<file path="src/rtl/uart_cmd_sequencer.sv">
// Command sequencer between the UART receiver and sender: decodes 'r'/'w' commands,
// owns the LED register and sends one reply per command. Optional echo: UART_CMD_ECHO_EN.
module uart_cmd_sequencer #(
  parameter int               CNT_W    = 27,
  parameter logic [CNT_W-1:0] TIMEOUT  = 27'd100000000,
  parameter logic [7:0]       ACK_BYTE = 8'h4B,
  parameter logic [7:0]       NAK_BYTE = 8'h3F
) (
  input  logic       Clk_100M,
  input  logic       Reset,
  input  logic [7:0] rx_data,
  input  logic       rx_ready,
  output logic       rx_ack,
  output logic [7:0] tx_data,
  output logic       tx_send,
  input  logic       tx_busy,
  output logic [7:0] LEDs,
  output logic       overrun,
  output logic       cmd_error
);

  typedef enum logic [2:0] {IDLE, WAIT_ARG, SEND, WAIT_TX, ECHO} state_t;

  localparam logic [CNT_W-1:0] TMAX = TIMEOUT - CNT_W'(1);
  localparam logic [7:0] CMD_W = 8'h77;
  localparam logic [7:0] CMD_R = 8'h72;

  state_t           state;
  logic             rdy_q;
  logic [CNT_W-1:0] cnt;
  logic [7:0]       reply;
  logic             tx_first;
  logic             accept;
  logic             busy_state;
  logic             dec_go;
  logic [7:0]       dec_byte;
  logic             dec_arg;

`ifdef UART_CMD_ECHO_EN
  logic [7:0] byte_q;
  logic       is_arg;
  logic [1:0] echo_ph;
`endif

  // A level held high on rx_ready counts once: only its rising edge is an event.
  assign accept     = rx_ready & ~rdy_q;
  assign busy_state = (state == SEND) || (state == WAIT_TX) || (state == ECHO);

  // The decoder sees either the live byte or, when echoing, the byte saved for it.
  always_comb begin
    dec_go   = 1'b0;
    dec_byte = rx_data;
    dec_arg  = 1'b0;
`ifdef UART_CMD_ECHO_EN
    dec_go   = (state == ECHO) && (echo_ph == 2'd2) && !tx_busy;
    dec_byte = byte_q;
    dec_arg  = is_arg;
`else
    dec_go   = accept && ((state == IDLE) || (state == WAIT_ARG));
    dec_arg  = (state == WAIT_ARG);
`endif
  end

  always_ff @(posedge Clk_100M) begin
    if (Reset) begin
      state     <= IDLE;
      rdy_q     <= 1'b0;
      cnt       <= '0;
      reply     <= '0;
      tx_first  <= 1'b0;
      rx_ack    <= 1'b0;
      tx_data   <= '0;
      tx_send   <= 1'b0;
      LEDs      <= '0;
      overrun   <= 1'b0;
      cmd_error <= 1'b0;
`ifdef UART_CMD_ECHO_EN
      byte_q    <= '0;
      is_arg    <= 1'b0;
      echo_ph   <= '0;
`endif
    end else begin
      rdy_q     <= rx_ready;
      rx_ack    <= accept;
      tx_send   <= 1'b0;
      cmd_error <= 1'b0;
      if (accept && busy_state) overrun <= 1'b1;

      case (state)
        IDLE: begin
`ifdef UART_CMD_ECHO_EN
          if (accept) begin
            byte_q  <= rx_data;
            is_arg  <= 1'b0;
            echo_ph <= 2'd0;
            state   <= ECHO;
          end
`endif
        end
        WAIT_ARG: begin
          if (!accept) begin
            if (cnt == TMAX) begin
              cmd_error <= 1'b1;
              state     <= IDLE;
            end else begin
              cnt <= cnt + 1'b1;
            end
          end
`ifdef UART_CMD_ECHO_EN
          else begin
            byte_q  <= rx_data;
            is_arg  <= 1'b1;
            echo_ph <= 2'd0;
            state   <= ECHO;
          end
`endif
        end
        SEND: begin
          if (!tx_busy) begin
            tx_data  <= reply;
            tx_send  <= 1'b1;
            tx_first <= 1'b1;
            state    <= WAIT_TX;
          end
        end
        WAIT_TX: begin
          // Sender may raise busy one cycle late, so the first cycle is skipped.
          tx_first <= 1'b0;
          if (!tx_first && !tx_busy) state <= IDLE;
        end
`ifdef UART_CMD_ECHO_EN
        ECHO: begin
          case (echo_ph)
            2'd0: if (!tx_busy) begin
              tx_data <= byte_q;
              tx_send <= 1'b1;
              echo_ph <= 2'd1;
            end
            2'd1:    echo_ph <= 2'd2;
            default: ;
          endcase
        end
`endif
        default: state <= IDLE;
      endcase

      if (dec_go) begin
        if (dec_arg) begin
          LEDs  <= dec_byte;
          reply <= ACK_BYTE;
          state <= SEND;
        end else if (dec_byte == CMD_W) begin
          cnt   <= '0;
          state <= WAIT_ARG;
        end else if (dec_byte == CMD_R) begin
          reply <= LEDs;
          state <= SEND;
        end else begin
          reply     <= NAK_BYTE;
          cmd_error <= 1'b1;
          state     <= SEND;
        end
      end
    end
  end

endmodule

</file>
<file path="config.mk">
export PLATFORM = asap7
export DESIGN_NAME = uart_cmd_sequencer
export DESIGN_NICKNAME = d
export VERILOG_FILES = /design/src/rtl/uart_cmd_sequencer.sv
export SDC_FILE = /design/constraint.sdc
export NUM_CORES = 1
export LEC_CHECK = 0
export ABC_AREA = 0
export BUFFER_PORTS_ARGS = -buffer_cell BUFx2_ASAP7_75t_R
export CAP_MARGIN = 5
export CORE_ASPECT_RATIO = 1.75
export CORE_MARGIN = 1.5
export CORE_UTILIZATION = 42
export CORNER = BC
export DETAILED_ROUTE_END_ITERATION = 16
export GPL_TIMING_DRIVEN = 0
export PLACE_DENSITY = 0.69
export SLEW_MARGIN = 20
export SYNTH_ARGS = -nofsm -noshare
export SYNTH_HDL_FRONTEND = slang
export SYNTH_SLANG_ARGS = --single-unit
</file>
<file path="constraint.sdc">
# times in ps, capacitances in fF
create_clock -name Clk_100M -period 310 [get_ports Clk_100M]
set_input_delay 15.5 -clock Clk_100M [delete_from_list [all_inputs] [get_ports Clk_100M]]
set_output_delay 15.5 -clock Clk_100M [all_outputs]
set_load 0.5 [all_outputs]
</file>
==> flow_summary_export.csv, run 1 <==
group,metric,value,unit
global_routing,first_global_vias,2851,
synth,ys_ff_latch,59,
power,power,0.695,mW
route,dr_wl_m4,50,um
placement,port_buffers,31,
timing,setup_viol,0,
critical_path,path_cells,"OR4x2, OR5x1, OR3x2, OR5x1, XOR2x2, AND2x4",
route,ant_nets,0,
placement,place.gp.congestion,0.543,
route,drtIter0Drc,61,
global_routing,grt_usage,0.0579,
critical_path,path_buf_inv,0,
timing,fin_skew,2.54,ps
timing,holdWs,1.25,ps
timing,fin_crit,262,ps
synth,synth_ff_type,"DFFHQNx1",
synth,syn_area,40.6,um2
critical_path,slowest_stage,"DFFHQNx1",
placement,pre_cts_slack,48.3,ps
critical_path,cp.arrival,300,ps
power,p_leak,30.4,nW
critical_path,start_kind,"register",
timing,slew_violations,0,
final_layout,antenna_cells,0,
synth,synthCells,308,
placement,place_inst,433,
placement,place_area,45.6,um2
timing,fmax,3820,MHz
die,start_util,0.433,
route,drcViolationCount,0,
clock_tree,clk_latency,46,ps
final_layout,n_fill_cell,482,
route,vias_per_cell,6.27,
global_routing,grt_max_degree,12,
power,power_density,14200,nW/um2
clock_tree,cts_tree,"built",
route,drt-m2-wl,264,um
timing,rsz0062_at_grt,"false",
critical_path,crit_fanout,7,
critical_path,setup.worst_path.class,"reg -> reg",
clock_tree,clockRootBuffer,"BUFx4",
die,die_h,16.0,um
synth,yosysSeqAreaShare,0.424,
synth,async_reset_ff_frac,0,
final_layout,syn_to_final_growth,20.7,%
route,wl_m3,433,um
final_layout,fin_util,0.522,
synth,syn_area_per_cell,0.132,um2
critical_path,crit_top_cell,"OR5x1",
critical_path,crit_path_max_incr_delay,54,ps
final_layout,final_cells,464,
status,status,"finished, final reports clean",
route,num_vias,2907,
clock_tree,postCtsResizedCells,0,
synth,ys_types,32,
route,drt-total-wl,774,um
die,top_level_ports,32,
timing,tightest_slew,49.1,ps
clock_tree,cts.sinks,59,
clock_tree,clk_transition_reported_paths,16,ps
global_routing,gr-total-overflow,0,
critical_path,end_kind,"register",
die,core_area,93.9,um2
final_layout,nets,377,
clock_tree,h-tree-depth,3,
route,dr.pass1.iters,2,
run,cap_viol_max_count,0,
die,dieArea,167,um2
clock_tree,cts.hold.buffers_added,13,
final_layout,final_area,49.0,um2
clock_tree,cts_inserted_buffers,9,
timing,slew_headroom,0.847,
min_path,hp-class,"in -> reg",
critical_path,crit_start,"cnt[9]",
min_path,hold_start,"rx_data[7]",
synth,ys_warn_count,1,
critical_path,cpLargestDelayFamily,"simple AND/OR/NAND/NOR gates",
final_layout,drive_above_1_share,0.395,
timing,finalHoldViolCount,0,
clock_tree,clk_path_buf_depth,2,
die,die_x,10.4,um
timing,fin_crit_sh,0.844,
global_routing,grt_first_pass_wirelength,1.28,mm
power,vdd_ir_drop_max,3.04,mV
route,wl_per_cell,1.67,um
timing,final.setup.worst_slack,48.4,ps
clock_tree,cts_setup_buffers,0,
timing,setup_tns,0,ps
critical_path,worstPathRequired,349,ps
die,rows,47,
critical_path,r2r_start,"cnt[9]",
placement,hpwlAfterDp,601,um
synth,synth_nets,320,
report_power, final:
group / leakage (nW) / total (mW) / internal [mW] / switching [mW]
logic: 18.7 / 0.0841 / 0.0393 / 0.0447
registers: 9.67 / 0.311 / 0.305 / 0.00670
clock network: 2.02 / 0.299 / 0.183 / 0.117
routing by layer:
| layer | GRT usage | part of all wire |
|---|---|---|
| M7 | 0 | 0 |
| M3 | 0.131 | 0.56 |
| M5 | 0.0221 | 0.032 |
| M4 | 0.0232 | 0.065 |
| M2 | 0.102 | 0.34 |
| M6 | 0 | 0 |
layout make-up:
class	count	area, um2	share of cell area
Clock inverter	4	0.292	0.00595
Multi-Input combinational cell	198	20.7	0.423
Tap cell	94	2.74	0.0559
Timing Repair Buffer	46	3.35	0.0684
Buffer	15	1.11	0.0226
Sequential cell	59	17.2	0.351
Inverter	36	1.57	0.0321
Clock buffer	12	2.03	0.0413
logic make-up (layout without fill, tap and decap cells):
group                  after synthesis  in the layout  share of synthesized area
XOR/XNOR                             7              7                     0.0280
flip-flops                          59             59                      0.424
AO/OA/AOI/OAI                       68             68                      0.194
AND/OR/NAND/NOR                    123            123                      0.288
buffers and inverters               51            113                     0.0661
Yosys cell counts, types with 4 or more instances:
cell type | instances | area (um2)
OR2x2 | 10 | 0.875
AOI211x1 | 4 | 0.700
NOR2x1 | 11 | 0.962
BUFx2 | 14 | 1.02
OAI21x1 | 11 | 1.28
AOI21x1 | 7 | 0.816
OR3x1 | 11 | 0.962
AND4x1 | 8 | 0.816
DFFHQNx1 | 59 | 17.2
OA21x2 | 5 | 0.510
OR5x1 | 6 | 0.700
OR4x2 | 4 | 0.467
AND3x1 | 19 | 1.66
AND2x2 | 12 | 1.05
OA211x2 | 24 | 2.80
AO221x1 | 4 | 0.583
AO21x1 | 12 | 1.05
OR4x1 | 6 | 0.612
INVx1 | 36 | 1.57
NAND2x1 | 25 | 2.19
flip-flops by register name, summed over array words and instances (netlist names):
signal     count
reply          8
LEDs           8
tx_data        8
cmd_error      1
state          2
tx_first       1
rx_ack         1
cnt           27
rdy_q          1
overrun        1
tx_send        1
tightest hold or removal path, cell delays in order:
cell,delay [ps]
BUFx2,11
BUFx2,13
OA211x2,21
path summary, 6_finish.rpt:
kind	endpoint	slack, ps	depth (start not counted)
max	cnt[19]	48	6
min	LEDs[7]	1	3
max reg2reg	cnt[19]	48	6
min reg2reg	reply[6]	42	1
cell usage in the layout, fill, tap and decap left out, types with 5 or more instances in the layout:
master	netlist	layout
AND4x1	8	8
OR5x1	6	6
AOI21x1	7	7
INVx1	36	36
AO21x1	12	12
NOR2x1	11	11
OA21x2	5	5
NAND2x1	25	25
DFFHQNx1	59	59
BUFx2	14	60
AND3x1	19	19
BUFx4	0	9
OAI21x1	11	11
OR3x1	11	11
AND2x2	12	12
OR4x1	6	6
OR2x2	10	10
OA211x2	24	24
No activity file was read; power rests on OpenSTA's default activity.
==> inputs of run 2 (changes only) <==
--- a/config.mk
+++ b/config.mk
@@ -5,7 +5,7 @@
 export SDC_FILE = /design/constraint.sdc
 export NUM_CORES = 1
 export LEC_CHECK = 0
-export ABC_AREA = 0
+export ABC_AREA = 1
 export BUFFER_PORTS_ARGS = -buffer_cell BUFx2_ASAP7_75t_R
 export CAP_MARGIN = 5
 export CORE_ASPECT_RATIO = 1.75
@@ -14,7 +14,7 @@
 export CORNER = BC
 export DETAILED_ROUTE_END_ITERATION = 16
 export GPL_TIMING_DRIVEN = 0
-export PLACE_DENSITY = 0.69
+export PLACE_DENSITY = 0.71
 export SLEW_MARGIN = 20
 export SYNTH_ARGS = -nofsm -noshare
 export SYNTH_HDL_FRONTEND = slang
==> constraint.sdc (replaced) <==
# times in ps, capacitances in fF
create_clock -name Clk_100M -period 220 [get_ports Clk_100M]
set_input_delay 11 -clock Clk_100M [delete_from_list [all_inputs] [get_ports Clk_100M]]
set_output_delay 11 -clock Clk_100M [all_outputs]
set_load 0.5 [all_outputs]
==> run 2 against run 1 <==
  * Clock-buffer cell count is 2 lower
  * First-iteration DRC count is 62% lower
  * Synthesized area is 27% higher
  * Largest cell class unchanged
  * Highest routed layer unchanged
==> flow_summary_export.csv, run 2 <==
group,metric,value,unit
status,status,"finished, final reports clean",
clock_tree,clockRootBuffer,"BUFx4",
clock_tree,cts_tree,"built",
timing,fin_skew,3.19,ps
placement,port_buffers,31,
timing,fmax,4720,MHz
timing,rsz0062_at_grt,"false",
clock_tree,clk_latency,47,ps
die,top_level_ports,32,
critical_path,worstPathRequired,257,ps
synth,yosysSeqAreaShare,0.334,
power,vdd_ir_drop_max,5.35,mV
synth,syn_area_per_cell,0.120,um2
route,drcViolationCount,0,
synth,synth_top_cell_by_area,"DFFHQNx1",
timing,slew_headroom,0.817,
power,power_density,15200,nW/um2
route,vias_per_cell,5.70,
synth,yosys.area.top_type_share,0.334,
global_routing,first_global_vias,3482,
route,dr_wl_m4,56,um
clock_tree,clk_path_buf_depth,2,
route,ant_nets,0,
route,drtIter0Drc,23,
timing,setup_viol,0,
final_layout,final_common_cell,"INVx1",
placement,hpwlAfterDp,766,um
synth,ys_ff_latch,59,
route,wl_per_cell,1.56,um
die,start_util,0.433,
placement,place_inst,568,
critical_path,crit_fanout,9,
final_layout,final_cells,606,
power,power_frac_clock,0.404,
final_layout,regMostFlops,"cnt",
global_routing,grt_max_degree,14,
route,topRoutingLayerUsed,"M5",
synth,synth_nets,443,
global_routing,grt_first_pass_wirelength,1.53,mm
power,p_int,0.661,mW
critical_path,start_kind,"register",
route,wl_m3,569,um
timing,tightest_slew,58.5,ps
timing,fin_crit,212,ps
final_layout,antenna_cells,0,
route,num_vias,3452,
clock_tree,postCtsResizedCells,0,
timing,slew_violations,0,
route,dr.pass1.iters,3,
run,cap_viol_max_count,0,
route,drt-total-wl,946,um
clock_tree,clk_transition_reported_paths,19,ps
route,drt-m2-wl,300,um
final_layout,drive_above_1_share,0.334,
die,rows,53,
power,power.switching,0.263,mW
clock_tree,cts.sinks,59,
synth,ys_types,30,
final_layout,nets,507,
timing,setup_tns,0,ps
final_layout,fin_util,0.512,
final_layout,syn_to_final_growth,18.1,%
clock_tree,h-tree-depth,3,
placement,place.gp.congestion,0.572,
synth,synthCells,431,
die,core_area,119,um2
min_path,hp-class,"in -> reg",
die,die_h,17.7,um
clock_tree,cts_inserted_buffers,9,
synth,async_reset_ff_frac,0,
critical_path,crit_top_cell,"INVx5",
critical_path,path_cells,"INVx5, NOR2x2, NAND2x2, INVx5, NAND3x2, NOR2x1, OR2x2, AOI21x1",
die,dieArea,201,um2
power,p_comb_frac,0.128,
die,die_x,11.4,um
power,switching_share,0.284,
synth,synth.most_common_cell,"INVx1",
critical_path,end_kind,"register",
final_layout,final_cell_mix,"INVx1 (75), NOR2x1 (62), DFFHQNx1 (59), BUFx2 (59), NAND2x1 (45)",
critical_path,cp.arrival,249,ps
critical_path,crit_path_max_incr_delay,54,ps
timing,finalHoldViolCount,0,
synth,syn_area,51.6,um2
synth,synthTopCellsByArea,"DFFHQNx1 (33%), NOR2x1 (11%), OA21x2 (8.5%), NAND2x1 (7.6%), INVx1 (6.4%)",
global_routing,grt_usage,0.0604,
critical_path,setup.worst_path.class,"reg -> reg",
power,seqPwrFrac,0.468,
timing,holdWs,4.21,ps
power,p_leak,35.7,nW
synth,ys_warn_count,1,
final_layout,largest_reg_flops,27,
critical_path,slowest_stage,"DFFHQNx1",
timing,fin_crit_sh,0.962,
global_routing,gr-total-overflow,0,
synth,synth_ff_type,"DFFHQNx1",
synth,synth_common_cells,"INVx1 (75), NOR2x1 (62), DFFHQNx1 (59)",
run 2: changes by cell type in the layout (fill, tap and decap cells not counted), moves of 10 or more:
cell,change
AOI21x1,+18
INVx1,+39
NAND2x1,+20
NAND3x1,+12
NOR2x1,+51
NOR2x2,+10
OA211x2,-24
OA21x2,+38
OAI21x1,+12
OR3x1,-11
run 2: cell families after synthesis:
kind of cell,count (synthesis),share of synthesized area
simple gates,174,0.349
compound gates,107,0.222
buf+inv,91,0.0958
flops,59,0.334
run 2: per-stage QoR:
step           worst slack, ps  instance area [um2]  total power, mW
5_1_grt                  0.782                 60.9            0.944
2_1_floorplan             26.2                 51.6            0.534
6_report                  8.34                 60.9            0.924
3_5_place_dp              8.49                 56.9            0.558
4_1_cts                   8.15                 60.7            0.926
3_3_place_gp              9.26                 56.9            0.557
run 2: path summary, 6_finish.rpt:
check	to	cells past startpoint	from	slack, ps
setup / recovery	cnt[23]	8	state[1]	8
hold / removal	LEDs[3]	4	rx_data[3]	4
setup reg to reg	cnt[23]	8	state[1]	8
hold reg to reg	tx_data[3]	1	tx_data[3]	36
run 2: layer usage:
metal  vias to the layer above  GRT usage
M2                        1859     0.0955
M6                           0          0
M3                          93      0.152
M5                           0     0.0147
M4                          22     0.0246
M1                        1478          -
M7                           -          0
run 2: repair_timing:
action                    in CTS  in global routing
hold buffers                  18                  4
hold endpoints to repair      17                  4
setup buffers                  0                  0
run 2: critical path: cells and delay by family (launching register included):
kind                   cells  cell delay (ps)
flip-flops                 1               54
AND/OR/NAND/NOR            5              104
buffers and inverters      2               29
AO/OA/AOI/OAI              1                8
run 2: layout make-up:
class                      instances  area [um2]
fill                             624        58.1
multi-input combinational        281        29.4
sequential                        59        17.2
timing repair buffer              53        3.86
inverter                          79        3.66
tap                              106        3.09
clock buffer                      10        1.36
buffer                            12        1.28
clock inverter                     6        1.05
run 2: power groups by stage:
stage	Sequential [mW]	Clock (mW)	Combinational (mW)
2_1_floorplan	0.447	0	0.0871
3_3_place_gp	0.448	0	0.109
3_5_place_dp	0.448	0	0.110
4_1_cts	0.433	0.376	0.117
5_1_grt	0.433	0.388	0.123
6_report	0.433	0.374	0.118
==> inputs of run 3 (changes only) <==
--- a/config.mk
+++ b/config.mk
@@ -6,7 +6,7 @@
 export NUM_CORES = 1
 export LEC_CHECK = 0
 export ABC_AREA = 1
-export BUFFER_PORTS_ARGS = -buffer_cell BUFx2_ASAP7_75t_R
+export BUFFER_PORTS_ARGS = -buffer_cell BUFx3_ASAP7_75t_R
 export CAP_MARGIN = 5
 export CORE_ASPECT_RATIO = 1.75
 export CORE_MARGIN = 1.5
@@ -14,6 +14,7 @@
 export CORNER = BC
 export DETAILED_ROUTE_END_ITERATION = 16
 export GPL_TIMING_DRIVEN = 0
+export HOLD_SLACK_MARGIN = 12.0
 export PLACE_DENSITY = 0.71
 export SLEW_MARGIN = 20
 export SYNTH_ARGS = -nofsm -noshare
==> run 3 against run 2 <==
  * Critical path depth stayed put
  * Clock power is 1% higher
  * Die area stayed put
  * Routed wire length is 1.3% higher
  * First-iteration DRC count is 8.7% higher
  * Hold slack better by 11 ps
  * Register-to-register slack better by 5 ps
  * Clock skew hardly changed
  * Flip-flop and latch count stayed put
  * Combinational power is 10% higher
==> flow_summary_export.csv, run 3 (synthesized netlist as in run 2, its figures left out) <==
group,metric,value,unit
timing,fin_crit_sh,0.938,
final_layout,largest_reg_flops,27,
timing,setup_viol,0,
critical_path,setup.worst_path.class,"reg -> reg",
clock_tree,h-tree-depth,3,
route,ant_nets,0,
route,vias_per_cell,5.70,
timing,final.setup.worst_slack,13.6,ps
min_path,holdPathStages,6,
die,dieArea,201,um2
timing,finalHoldViolCount,0,
placement,pre_cts_slack,8.39,ps
final_layout,fin_util,0.527,
clock_tree,cts_tree,"built",
final_layout,nets,526,
status,status,"finished, final reports clean",
route,wl_per_cell,1.53,um
clock_tree,clockRootBuffer,"BUFx4",
placement,place.gp.congestion,0.567,
route,drt-total-wl,958,um
placement,port_buffers,31,
global_routing,gr-total-overflow,0,
run,cap_viol_max_count,0,
critical_path,worstPathRequired,257,ps
die,core_area,119,um2
route,drt-m2-wl,306,um
final_layout,final_cell_mix,"INVx1 (75), NOR2x1 (62), DFFHQNx1 (59)",
route,dr_wl_m4,50,um
route,dr.pass1.iters,2,
timing,slew_violations,0,
clock_tree,clk_transition_reported_paths,18,ps
power,power_density,15000,nW/um2
global_routing,grt_max_degree,14,
min_path,hp-class,"in -> reg",
clock_tree,clk_latency,47,ps
die,die_h,17.7,um
die,top_level_ports,32,
timing,tightest_slew,57.9,ps
timing,fin_skew,3.24,ps
final_layout,final_area,62.7,um2
final_layout,regMostFlops,"cnt",
placement,hpwlAfterDp,770,um
route,num_vias,3563,
clock_tree,cts.sinks,59,
route,wl_m3,570,um
global_routing,first_global_vias,3594,
critical_path,end_kind,"register",
timing,setup_tns,0,ps
final_layout,antenna_cells,0,
timing,fmax,4840,MHz
final_layout,syn_to_final_growth,21.5,%
placement,place_area,57.4,um2
critical_path,cp.arrival,244,ps
power,vdd_ir_drop_max,5.17,mV
power,p_leak,38.1,nW
critical_path,reg2reg_depth,8,
final_layout,drive_above_1_share,0.358,
critical_path,crit_fanout,9,
timing,slew_headroom,0.819,
die,rows,53,
timing,rsz0062_at_grt,"false",
global_routing,grt_usage,0.0620,
die,start_util,0.433,
clock_tree,cts_inserted_buffers,9,
route,drcViolationCount,0,
global_routing,grt_first_pass_wirelength,1.58,mm
critical_path,start_kind,"register",
clock_tree,clk_path_buf_depth,2,
die,die_x,11.4,um
final_layout,final_common_cell,"INVx1",
route,drtIter0Drc,25,
timing,fin_crit,206,ps
-- run 3: cell types whose count changed in the layout (fill, tap and decap cells not counted), sizes merged --
cell / delta
CKINVDC: -1
BUF: +19
INV: +1
-- run 3: final cells by class --
cell class,count,area (um2)
Tap cell,106,3.09
Clock inverter,6,0.875
Multi-Input combinational cell,281,29.4
Clock buffer,10,1.36
Timing Repair Buffer,72,5.79
Inverter,79,3.66
Sequential cell,59,17.2
Fill cell,631,56.3
Buffer,12,1.28
-- run 3: per-layer routing --
metal | vias to the layer above | GRT usage | part of all wire
M1 | 1516 | - | -
M2 | 1924 | 0.0997 | 0.32
M3 | 95 | 0.155 | 0.59
M4 | 28 | 0.0201 | 0.052
M5 | 0 | 0.0196 | 0.031
M6 | 0 | 0 | 0
M7 | - | 0 | 0
-- run 3: where the power goes --
part	internal [mW]	switching [mW]
registers	0.424	0.00809
clock network	0.182	0.196
logic	0.0658	0.0639
-- run 3: final timing paths --
kind,start,end,slack (ps)
max,state[1],cnt[23],14
min,tx_busy,tx_send,15
max reg2reg,state[1],cnt[23],14
min reg2reg,tx_data[0],tx_data[0],36
-- run 3: what timing repair did --
action	CTS	global route
resized for setup	0	0
hold buffers	34	1
setup buffers	0	6
hold endpoints to repair	29	1
setup endpoints to repair	0	1
-- run 3: metrics by stage --
stage          total power, mW  instances  hold slack, ps
4_1_cts                  0.942        618            12.1
5_1_grt                  0.961        625            14.9
2_1_floorplan            0.534        431            13.9
3_3_place_gp             0.561        568            26.9
6_report                 0.940        625            15.3
3_5_place_dp             0.562        568            27.2
-- run 3: critical path, cell delays in order, from the launching register on --
cell,delay [ps]
DFFHQNx1,54
INVx5,15
NOR2x2,15
NAND2x2,28
INVx5,13
NAND3x2,21
NOR2x1,17
OR2x2,20
AOI21x1,8
